### src/rtl/dff_sb_pkg.sv
// Shared types and default parameters for the D flip-flop scoreboard.
package dff_sb_pkg;

    typedef enum logic [1:0] {
        ST_IDLE  = 2'd0,
        ST_WARM  = 2'd1,
        ST_CHECK = 2'd2,
        ST_FAIL  = 2'd3
    } sb_state_t;

    localparam int DEF_CNT_W     = 16;
    localparam int DEF_WARMUP    = 2;
    localparam int DEF_ERR_LIMIT = 1;

    // Wide enough for the largest warm-up length (255).
    localparam int WARM_W = 8;

endpackage

### src/rtl/dff_sb_satcnt.sv
// Saturating up-counter: sync clear has priority, then increment until all-ones.
module dff_sb_satcnt #(
    parameter int W = 16
) (
    input  logic         clk,
    input  logic         clr,
    input  logic         inc,
    output logic [W-1:0] q
);

    always_ff @(posedge clk) begin
        if (clr) begin
            q <= '0;
        end else if (inc && (q != '1)) begin
            q <= q + W'(1);
        end
    end

endmodule

### src/rtl/dff_scoreboard.sv
// Scoreboard for the gate-level D flip-flop benches: golden register, FSM, compare.
// Optional build macro DFF_SB_QB_CHECK_EN adds the Qb == ~Q complement check.
//
// state | meaning
// IDLE  | checking disabled, counters hold
// WARM  | enabled, settling before comparisons start
// CHECK | comparing Q against the golden register every edge
// FAIL  | error limit reached, frozen until Rst
module dff_scoreboard
    import dff_sb_pkg::*;
#(
    parameter int CNT_W     = DEF_CNT_W,
    parameter int WARMUP    = DEF_WARMUP,
    parameter int ERR_LIMIT = DEF_ERR_LIMIT
) (
    input  logic             Clk,
    input  logic             Rst,
    input  logic             en,
    input  logic             dut_d,
    input  logic             dut_q,
    input  logic             dut_qb,
    output logic [CNT_W-1:0] chk_cnt,
    output logic [CNT_W-1:0] err_cnt,
    output logic             mismatch,
    output logic             fail,
    output logic             active
);

    sb_state_t         state, state_nx;
    logic [WARM_W-1:0] warm_cnt, warm_nx;
    logic              exp_q;
    logic              bad;
    logic              do_chk;
    logic              hit_limit;

`ifdef DFF_SB_QB_CHECK_EN
    always_comb begin
        // Q and Qb faults on the same edge still count as one mismatch.
        bad = (dut_q !== exp_q) || (dut_qb !== ~dut_q);
    end
`else
    logic unused_qb;
    assign unused_qb = dut_qb;

    always_comb begin
        bad = (dut_q !== exp_q);
    end
`endif

    assign do_chk    = (state == ST_CHECK);
    assign hit_limit = do_chk && bad && (err_cnt == CNT_W'(ERR_LIMIT - 1));

    always_comb begin
        state_nx = state;
        warm_nx  = warm_cnt;
        case (state)
            ST_IDLE: begin
                if (en) begin
                    warm_nx  = '0;
                    // The enabling edge is the first warm-up edge.
                    state_nx = (WARMUP <= 1) ? ST_CHECK : ST_WARM;
                end
            end
            ST_WARM: begin
                if (!en) begin
                    state_nx = ST_IDLE;
                end else begin
                    warm_nx = warm_cnt + WARM_W'(1);
                    if (warm_nx == WARM_W'(WARMUP - 1)) begin
                        state_nx = ST_CHECK;
                    end
                end
            end
            ST_CHECK: begin
                if (hit_limit) begin
                    state_nx = ST_FAIL;
                end else if (!en) begin
                    state_nx = ST_IDLE;
                end
            end
            ST_FAIL: begin
                state_nx = ST_FAIL;
            end
            default: begin
                state_nx = ST_IDLE;
            end
        endcase
    end

    always_ff @(posedge Clk) begin
        if (Rst) begin
            state    <= ST_IDLE;
            warm_cnt <= '0;
            exp_q    <= 1'b0;
            mismatch <= 1'b0;
        end else begin
            state    <= state_nx;
            warm_cnt <= warm_nx;
            mismatch <= do_chk && bad;
            if (en) begin
                exp_q <= dut_d;
            end
        end
    end

    assign fail   = (state == ST_FAIL);
    assign active = (state == ST_CHECK);

    dff_sb_satcnt #(.W(CNT_W)) u_chk_cnt (
        .clk (Clk),
        .clr (Rst),
        .inc (do_chk),
        .q   (chk_cnt)
    );

    dff_sb_satcnt #(.W(CNT_W)) u_err_cnt (
        .clk (Clk),
        .clr (Rst),
        .inc (do_chk && bad),
        .q   (err_cnt)
    );

endmodule
### config.mk
export PLATFORM = ihp-sg13g2
export DESIGN_NAME = dff_scoreboard
export DESIGN_NICKNAME = d
export VERILOG_FILES = /design/src/rtl/dff_sb_pkg.sv /design/src/rtl/dff_sb_satcnt.sv /design/src/rtl/dff_scoreboard.sv
export SDC_FILE = /design/constraint.sdc
export NUM_CORES = 1
export LEC_CHECK = 0
export BUFFER_PORTS_ARGS = -buffer_cell sg13g2_buf_2
export CORE_UTILIZATION = 40
export DETAILED_ROUTE_END_ITERATION = 12
export HOLD_SLACK_MARGIN = 0.05
export PLACE_DENSITY_LB_ADDON = 0.2
export SYNTH_ARGS = -nofsm -noshare
export SYNTH_HDL_FRONTEND = slang
export SYNTH_SLANG_ARGS = --single-unit
### constraint.sdc
create_clock -name Clk -period 1.5 [get_ports Clk]
set_clock_uncertainty 0.1 [all_clocks]
set_input_delay 0.075 -clock Clk [delete_from_list [all_inputs] [get_ports Clk]]
set_output_delay 0.075 -clock Clk [all_outputs]
set_load 0.01 [all_outputs]
; Yosys cells after proc, flatten, opt, wreduce, memory -nomap -nowiden
; Cells that the tools add are included.
[totals]
elab_cells = 38
regBits = 44
in_bits = 6
[op_classes]
eq_ne = 11
n_reduce_logical = 9
mux = 9
add_sub_neg = 3
[ops]
columns = operator, count
row1 = $add A16 B1 Y16 const B, 2
row2 = $ne A16 B16 Y1 const B, 2
row3 = $logic_not A16 Y1, 1
row4 = $mux W8, 2
row5 = $pmux W8 S2, 1
row6 = $mux W2, 5
row7 = $add A8 B1 Y8 const B, 1
row8 = $eq A8 B1 Y1 const B, 1
row9 = $pmux W2 S4, 1
row10 = $reduce_and A3 Y1, 2
row11 = $eq A2 B2 Y1 const B, 2
row12 = $logic_and A1 B1 Y1, 4
row13 = $ne A2 B2 Y1 const B, 2
row14 = $ne A3 B2 Y1 const B, 1
row15 = $ne A3 B3 Y1 const B, 1
row16 = $eq A2 B1 Y1 const B, 1
row17 = $logic_not A2 Y1, 1
row18 = $reduce_bool A2 Y1, 1
row19 = $nex A1 B1 Y1, 1

; Depth between registers and ports, before layout
; Gate-level depths: netlist of run 1.
[depth]
word_depth = 5
ltp_mapped = 7
depth_no_buf = 6

; Modules after synthesis
; From an unflattened synthesis of run 1, not the netlist that was laid out.
[hier_totals]
cells_unflattened = 284
area_unflattened_um2 = 4483.3
[modules_own_cells]
columns = mod, area_each_um2, cells_per_inst, n_inst
row1 = dff_sb_satcnt, 1571.3, 96, 2
row2 = dff_scoreboard, 1340.8, 92, 1

; Worst setup path before layout of run 1
; Ideal clock, no wire load.
[synth_path]
kind = flip-flop to flip-flop
start = register u_err_cnt.q[1]
end = register u_err_cnt.q[14]
synth_period_minus_slack_ns = 1.379
path_slack_ns = 0.121
path_stages_with_launch = 6
setup_time_ns = 0.126
arrival_ns = 1.153
path_buffers = 0
cell_sequence = dfrbpq_1 -> nand4_1 -> nor4_2 -> and4_2 -> and4_1 -> nor3_1
[synth_via]
elab_chain_len = 2
word_cells_on_any_way = 3
classes_between = 1 x add/sub / 1 x eq/ne / 1 x reduce/logical
[synth_lines]
columns = element, line_no
row1 = start: declaration, dff_sb_satcnt.sv:8  ; output logic [W-1:0] q
row2 = start signal: assignment, dff_sb_satcnt.sv:15  ; q <= q + W'(1);
row3 = branches (longest 2 deep; another with $add A16 B1 Y16), --
; Parallel ways; which one is timed is not known.
; A chain may end at the register's enable or synchronous reset.

; Worst setup path in the final report of run 1
[layout_path]
start = register u_err_cnt.q[3]
end = register u_err_cnt.q[14]
; The elaborated chain is that of the path after synthesis.

==> results of run 1 <==
worst max-delay path, cell delays in order (launching register included):
cell      delay [ps]
dfrbpq_1         230
nand4_1          210
nor4_2           170
buf_2            140
and4_2           220
and4_1           170
nor3_1            30
what timing repair did:
item                                    in CTS  in global routing
hold buffers                                 4                  0
endpoints found under the setup margin       0                 10
hold endpoints to repair                     9                  0
setup buffers                                0                  4
resized for setup                            0                  3
through the flow:
| stage | setup WS [ps] | hold WS, ps |
|---|---|---|
| final | 101 | 71.2 |
| after global routing | 14.9 | 66.9 |
| after CTS | 42.0 | 61.6 |
| after detailed placement | 56.9 | 153 |
| after global placement | 79.1 | 154 |
| after floorplan | 121 | 80.8 |
flip-flops by register name, indices dropped and copies added (netlist names):
name	cells
mismatch	1
warm_cnt	8
state	2
u_err_cnt.q	16
exp_q	1
u_chk_cnt.q	16
power groups by stage:
stage | Combinational [W] | Sequential [W] | Clock, W
final | 0.000110 | 0.00161 | 0.000492
after global routing | 0.000125 | 0.00161 | 0.000566
after floorplan | 0.0000713 | 0.00163 | 0
after global placement | 0.000101 | 0.00163 | 0
after detailed placement | 0.000101 | 0.00163 | 0
after CTS | 0.000108 | 0.00161 | 0.000518
final timing paths:
kind                                       end                   startpoint  cells after the start  slack (ps)
hold reg to reg    u_chk_cnt.q[2]$_SDFFE_PP0P_  u_chk_cnt.q[2]$_SDFFE_PP0P_                      2         230
setup reg to reg  u_err_cnt.q[14]$_SDFFE_PP0P_  u_err_cnt.q[3]$_SDFFE_PP0P_                      6         100
setup / recovery  u_err_cnt.q[14]$_SDFFE_PP0P_  u_err_cnt.q[3]$_SDFFE_PP0P_                      6         100
hold / removal           state[1]$_SDFFE_PP0P_                           en                      5          70
metal layers:
metal	vias to the layer above	global-route usage	part of all wire
Metal1	1150	-	-
Metal4	0	0	0.011
Metal3	25	0.0843	0.42
Metal2	892	0.149	0.56
Metal5	-	0	0
cells by family after synthesis:
| kind of cell | after synthesis |
|---|---|
| buffers and inverters | 21 |
| flip-flops | 44 |
| other | 1 |
| AND/OR/NAND/NOR | 136 |
| XOR/XNOR | 17 |
| AO/OA/AOI/OAI | 42 |
| multiplexers | 4 |
Yosys cell counts:
cell,n
a21o_1,4
tiehi,1
nor2_1,40
and4_1,5
xnor2_1,6
nand3_1,15
nand2b_1,3
and3_1,4
inv_2,1
and2_1,7
a22oi_1,6
nand3b_1,1
mux2_1,4
nand2_1,12
nor2b_1,3
nor3_1,16
o21ai_1,12
xor2_1,11
or2_1,3
inv_1,10
buf_1,9
nor4_2,1
nand4_1,11
or4_1,2
buf_4,1
nor4_1,9
dfrbpq_1,44
and4_2,1
or3_1,3
a21oi_1,20
cell type report:
cell class	count	area, um^2
Tie cell	44	319
Multi-Input combinational cell	199	2000
Timing Repair Buffer	65	586
Fill cell	631	5250
Clock buffer	9	131
Clock inverter	4	21.8
Sequential cell	44	2160
Inverter	11	61.7
==> flow_metrics.tcl, run 1 <==
set metrics [dict create \
    fin_cells 376 \
    drv_fanout 0 \
    grt_pass1_wl_mm 12.6 \
    power_frac_comb 0.050 \
    yosysSeqAreaShare 0.502 \
    syn-cell-area_um2 4290 \
    drc_errors 0 \
    die_h_um 139 \
    cts_tree "done" \
    antenna_left 0 \
    holdCritPathClass "primary input to register" \
    p_switching_w 0.000343 \
    postLayoutCoreUtil 0.501 \
    ir_drop_v 0.00385 \
    ys_types 30 \
    routed_wl_mm 7.39 \
    cp_max_fo 6 \
    track_usage 0.0562 \
    placed_cells 355 \
    synthXorXnorAreaFrac 0.0575 \
    ys_ff_latch 44 \
    layout-drive-gt1-share 0.152 \
    hold_viol 0 \
    leakagePower_nw 344 \
    seq_power_share 0.728 \
    grt_antenna_before_repair 0 \
    gp_congestion 0.478 \
    ioPinCount 41 \
    cts.htree.levels 3 \
    arrival_ps 1410 \
    rsz0062_at_grt "false" \
    start_util 0.408 \
    design_power_total_w 0.00221 \
    status "completed" \
    nNetsFinal 380 \
    wl_metal3_mm 3.14 \
    dpl-instance-area_um2 5010 \
    post-route-period-util 0.933 \
    pwr-share-clk 0.223 \
    cp-start-kind "register" \
    finalSetupTns_ps 0 \
    die_w_um 139 \
    power.internal_w 0.00187 \
    clk_pin_slew_ps 50 \
    num_vias 2067 \
    clock-sinks 44 \
    tap_cells 0 \
    grt_max_degree 9 \
    post_synth.cell_area_avg_um2 16.2 \
    yosys-top-cells-area "dfrbpq_1 (50%), nor2_1 (6.8%), a21oi_1 (4.2%)" \
    cts_root_buf "buf_4" \
    wl_metal2_mm 4.17 \
    criticalPathCategory "register to register" \
    setup_violations 0 \
    die-area_um2 19200 \
    area_growth_pct 23.0 \
    min_period_ps 1400 \
    rows 27 \
    clk_path_buf_depth 2 \
    synthCells 265 \
    wl_metal4_um 84 \
    dp_hpwl_mm 5.64 \
    core-area_um2 10500 \
    cts_buffers 9 \
    synth_comb_area_leader "simple AND/OR/NAND/NOR gates" \
    routedWlPerCell_um 19.7 \
    final_cell_mix "dfrbpq_1 (44), tiehi (44), buf_2 (43), nor2_1 (40), a21oi_1 (20)" \
    vias_per_cell 5.50 \
    netSwitchingFraction 0.155 \
    yosys-mux-area-fraction 0.0169 \
    tightestPinTransition_ps 249 \
    p_per_area_nw_per_um2 419 \
    drt_iter0_drc 173 \
    io_buffers 39 \
    first_pass_iters 4 \
    endpoint_kind "register" \
    grt_pass1_vias 2159 \
    drv_slew 0 \
    maxCapViolCount 0 \
    yosys.area.top_type "dfrbpq_1" \
    synth_compound_area_frac 0.0946 \
    grt-ovfl-total 0 \
    antenna_cells 0 \
    synth-simple-area-share 0.294 \
    cp.required_ps 1510 \
    fmax_mhz 715 \
    slew_headroom 0.901 \
    design_area_um2 5280 \
    clkLatencyLatePin_ps 230 \
    post-synth-top-area-fraction 0.502 \
    synth_warnings 1 \
]
Note: power is estimated with default switching activity, not from simulation.
==> run 2: changes to the inputs <==
GPL_TIMING_DRIVEN = 0   (was default)
==> run 2 against run 1 <==
First-iteration DRC count decreased by 20%. Hold slack improved by 9.1 ps. Core utilization increased by 0.60 points. Clock-buffer cell count unchanged. Final area increased by 1.2%. Register-to-register slack about the same. Routed wire length increased by 5.2%. Critical path depth increased by 2. Die area unchanged. Power increased by 0.19%. Sequential cell count unchanged.
==> flow_metrics.tcl, run 2 (synthesis results as in run 1) <==
set metrics [dict create \
    setup_violations 0 \
    ff_latch_area_um2 2160 \
    clk_path_buf_depth 2 \
    fmax_mhz 712 \
    num_vias 2108 \
    drv_slew 0 \
    path_common_cell "buf_4" \
    clk_pin_slew_ps 40 \
    antenna_left 0 \
    grt_pass1_vias 2093 \
    rows 27 \
    multi_input_area_um2 2030 \
    wl_metal3_mm 3.22 \
    place_ws_ps -141 \
    dpl-instance-area_um2 5010 \
    gp_congestion 0.477 \
    cts_buffers 9 \
    routedWlPerCell_um 20.6 \
    grt-ovfl-total 0 \
    finalSetupTns_ps 0 \
    hold_viol 0 \
    cp.required_ps 1510 \
    ir_drop_v 0.00554 \
    drv_fanout 0 \
    grt_antenna_before_repair 0 \
    arrival_ps 1410 \
    tap_cells 0 \
    wl_metal2_mm 4.38 \
    antenna_cells 0 \
    crit_path_top_delay_cell "and4_2" \
    core-area_um2 10500 \
    postLayoutCoreUtil 0.507 \
    die-area_um2 19200 \
    nNetsFinal 382 \
    drc_errors 0 \
    first_pass_iters 4 \
    design_area_um2 5340 \
    leakagePower_nw 341 \
    wl_metal4_um 170 \
    cts_tree "done" \
    drt_iter0_drc 139 \
    critical_path.max_stage_delay_ps 220 \
    vias_per_cell 5.58 \
    top_regs "u_chk_cnt.q: 16 flops, u_err_cnt.q: 16 flops, warm_cnt: 8 flops" \
    tightestPinTransition_ps 307 \
    post-route-period-util 0.936 \
    track_usage 0.0578 \
    fillers 632 \
    min_period_ps 1400 \
    p_per_area_nw_per_um2 415 \
    criticalPathCategory "register to register" \
    dp_hpwl_mm 5.99 \
    status "completed" \
    cp-start-kind "register" \
    io_buffers 38 \
    final_cell_mix "tiehi (44), dfrbpq_1 (41), nor2_1 (40), buf_2 (40)" \
    crit_family "simple AND/OR/NAND/NOR gates" \
    grt_max_degree 9 \
    routed_wl_mm 7.77 \
    maxCapViolCount 0 \
    cp_cell_sequence "nand2b_1, buf_4, buf_4, nor4_2, buf_2, and4_2, and4_1, nor3_1" \
    die_w_um 139 \
    endpoint_kind "register" \
    cts.htree.levels 3 \
    die_h_um 139 \
    fin_ws_ps 96.4 \
    clkLatencyLatePin_ps 230 \
    area_growth_pct 24.5 \
    grt_pass1_wl_mm 12.8 \
    layout-drive-gt1-share 0.164 \
    layout_commonest_cell "tiehi" \
    clock-sinks 44 \
    start_util 0.408 \
    cts_root_buf "buf_4" \
    ioPinCount 41 \
    cp_max_fo 8 \
    cp_num_buf_inv 3 \
    holdCritPathClass "primary input to register" \
    slew_headroom 0.877 \
]
## run 2: cell count changes in the layout (fill, tap and decap cells not counted), sizes merged
cell and change:
buf +2
## run 2: worst reg2reg max path, stage by stage, from the launching register on
cell and delay, ps:
dfrbpq_2 210, nand2b_1 70, buf_4 90, buf_4 100, nor4_2 150, buf_2 140
and4_2 220, and4_1 170, nor3_1 40
## run 2: per-stage QoR
| step | std cells | total power [W] | hold WS [ps] |
|---|---|---|---|
| 6_report | 378 | 0.00222 | 80.3 |
| 5_1_grt | 378 | 0.00230 | 90.7 |
| 4_1_cts | 374 | 0.00224 | 70.2 |
| 3_5_place_dp | 354 | 0.00174 | 154 |
| 3_3_place_gp | 346 | 0.00173 | 151 |
| 2_1_floorplan | 308 | 0.00170 | 80.8 |
## run 2: timing repair
action,4_1_cts,5_1_grt
hold buffers,4,0
pin swaps,3,5
endpoints found under the setup margin,11,10
gates resized for setup,4,8
hold endpoints to repair,2,0
setup buffers,3,4
## run 2: final cells by class
cell class / count / area share
Sequential cell: 44 / 0.404
Multi-Input combinational cell: 199 / 0.380
Timing Repair Buffer: 57 / 0.101
Tie cell: 44 / 0.0598
Clock buffer: 9 / 0.0244
Buffer: 10 / 0.0149
Inverter: 11 / 0.0122
Clock inverter: 4 / 0.00407
## run 2: per-layer routing
| layer | vias to the layer above | GRT usage | part of all wire |
|---|---|---|---|
| Metal1 | 1152 | - | - |
| Metal2 | 919 | 0.154 | 0.56 |
| Metal3 | 37 | 0.0854 | 0.41 |
| Metal4 | 0 | 0 | 0.022 |
| Metal5 | - | 0 | 0 |
## run 2: where the power goes
part	total (W)	switching, W	internal (W)
logic	0.000119	0.0000757	0.0000430
clock network	0.000486	0.000257	0.000228
registers	0.00161	0.00000966	0.00160
total	0.00222	0.000343	0.00187
## run 2: worst paths after layout
path / start / cells after the start / to / slack (ps)
setup reg to reg: state[1]$_SDFFE_PP0P_ / 8 / u_err_cnt.q[14]$_SDFFE_PP0P_ / 100
hold reg to reg: u_chk_cnt.q[2]$_SDFFE_PP0P_ / 2 / u_chk_cnt.q[2]$_SDFFE_PP0P_ / 240
setup / recovery: state[1]$_SDFFE_PP0P_ / 8 / u_err_cnt.q[14]$_SDFFE_PP0P_ / 100
hold / removal: en / 5 / state[1]$_SDFFE_PP0P_ / 80
==> run 3: changes to the inputs <==
CORE_ASPECT_RATIO = 1.1   (was default)
CORE_UTILIZATION = 57   (was 40)
==> run 3 against run 2 <==
Hold slack better by 27 ps. Maximum frequency down 0.36%. Clock power down 0.8%. Clock-buffer cell count unchanged. Largest cell class unchanged.
==> flow_metrics.tcl, run 3 (synthesis results as in run 1) <==
set metrics [dict create \
    first_pass_iters 5 \
    gp_congestion 0.487 \
    post-route-period-util 0.939 \
    postLayoutCoreUtil 0.743 \
    holdCritPathClass "primary input to register" \
    core-area_um2 7140 \
    fillers 346 \
    layout_commonest_cell "tiehi" \
    grt_antenna_before_repair 0 \
    clkLatencyLatePin_ps 220 \
    die-area_um2 14800 \
    rows 23 \
    cts_tree "done" \
    grt_pass1_vias 2122 \
    antenna_left 0 \
    fin_ws_ps 91.3 \
    drv_slew 0 \
    io_buffers 38 \
    die_h_um 126 \
    place_ws_ps -141 \
    critical_path.max_stage_delay_ps 240 \
    worstSetupStartpoint "state[1]$_SDFFE_PP0P_" \
    area_growth_pct 23.5 \
    grt-ovfl-total 0 \
    cp-start-kind "register" \
    dp_hpwl_mm 6.03 \
    leakagePower_nw 136 \
    start_util 0.602 \
    arrival_ps 1410 \
    final_cell_mix "tiehi (44), dfrbpq_1 (43), buf_2 (41), nor2_1 (40), a21oi_1 (20)" \
    antenna_cells 0 \
    cts_buffers 9 \
    hold_start "en" \
    crit_path_top_delay_cell "nor4_2" \
    routed_wl_mm 7.78 \
    ff_latch_area_um2 2160 \
    tightestPinTransition_ps 296 \
    slew_headroom 0.882 \
    maxCapViolCount 0 \
    clk_path_buf_depth 2 \
    cts_root_buf "buf_4" \
    tap_cells 0 \
    routedWlPerCell_um 20.7 \
    cp_cell_sequence "nand2b_1, buf_4, buf_2, inv_2, nand3_1, nor4_2, and4_1, nor3_1" \
    top_regs "u_chk_cnt.q: 16 flops, u_err_cnt.q: 16 flops, warm_cnt: 8 flops" \
    track_usage 0.0762 \
    drc_errors 0 \
    cp.required_ps 1500 \
    setup_violations 0 \
    grt_pass1_wl_mm 12.7 \
    r2r-start "state[1]$_SDFFE_PP0P_" \
    clk_pin_slew_ps 40 \
    die_w_um 118 \
    holdWs_ps 107 \
    grt_max_degree 9 \
    nNetsFinal 380 \
    hold_viol 0 \
    num_vias 2126 \
    crit_family "simple AND/OR/NAND/NOR gates" \
    status "completed" \
    multi_input_area_um2 2020 \
    cts.htree.levels 3 \
    design_power_total_w 0.00221 \
    endpoint_kind "register" \
    drt_iter0_drc 94 \
    layout-drive-gt1-share 0.154 \
    criticalPathCategory "register to register" \
    rsz0062_at_grt "false" \
    cp_num_buf_inv 3 \
    ioPinCount 41 \
    ir_drop_v 0.00496 \
    vias_per_cell 5.65 \
    fmax_mhz 710 \
    min_period_ps 1410 \
    p_per_area_nw_per_um2 417 \
    clock-sinks 44 \
    cp_max_fo 8 \
    drv_fanout 0 \
]
[run 3: cell count changes in the layout (fill, tap and decap cells not counted)]
cell / before / now
buf_1: 20 / 19
buf_2: 40 / 41
buf_4: 12 / 10
dfrbpq_1: 41 / 43
dfrbpq_2: 3 / 1
inv_2: 0 / 1
inv_4: 1 / 0
nor3_1: 15 / 16
nor3_2: 1 / 0
[run 3: per-stage QoR]
| step | cells | TNS, ps | area [um^2] |
|---|---|---|---|
| floorplan | 308 | 0 | 4600 |
| global placement | 346 | -26.5 | 4950 |
| detailed placement | 354 | -554 | 5010 |
| CTS | 374 | 0 | 5270 |
| global route | 376 | 0 | 5300 |
| finish | 376 | 0 | 5300 |
[run 3: layer usage]
metal | up-vias | GRT usage | wire (um) | share of wire
Metal5 | - | 0 | 0 | 0
Metal4 | 0 | 0 | 179 | 0.023
Metal3 | 30 | 0.109 | 3030 | 0.39
Metal2 | 945 | 0.209 | 4570 | 0.59
Metal1 | 1151 | - | - | -
[run 3: final cells by class]
| type | count | area share |
|---|---|---|
| sequential | 44 | 0.407 |
| multi-input combinational | 199 | 0.381 |
| timing repair buffer | 55 | 0.0962 |
| tie | 44 | 0.0602 |
| clock buffer | 9 | 0.0246 |
| buffer | 10 | 0.0151 |
| inverter | 11 | 0.0116 |
| clock inverter | 4 | 0.00411 |
[run 3: tightest hold or removal path: stages]
cell     delay (ps)
buf_2            80
inv_1            80
nor2_1           50
nand4_1          60
a21oi_1          60
[run 3: worst paths after layout]
kind | slack, ps | endpoint | cells past startpoint
hold reg to reg | 250 | u_chk_cnt.q[3]$_SDFFE_PP0P_ | 2
setup / recovery | 90 | u_chk_cnt.q[14]$_SDFFE_PP0P_ | 8
hold / removal | 110 | state[1]$_SDFFE_PP0P_ | 5
setup reg to reg | 90 | u_chk_cnt.q[14]$_SDFFE_PP0P_ | 8
[run 3: power by group]
group          switching (W)  total, W  internal [W]
clock               0.000254  0.000482      0.000228
sequential         0.0000103   0.00161       0.00160
combinational      0.0000753  0.000117     0.0000414
[run 3: timing repair]
action	4_1_cts	5_1_grt
resized for setup	4	2
endpoints found under the setup margin	9	10
pin swaps	3	5
setup buffers	3	2
endpoints found under the hold margin	2	0
hold buffers	4	0
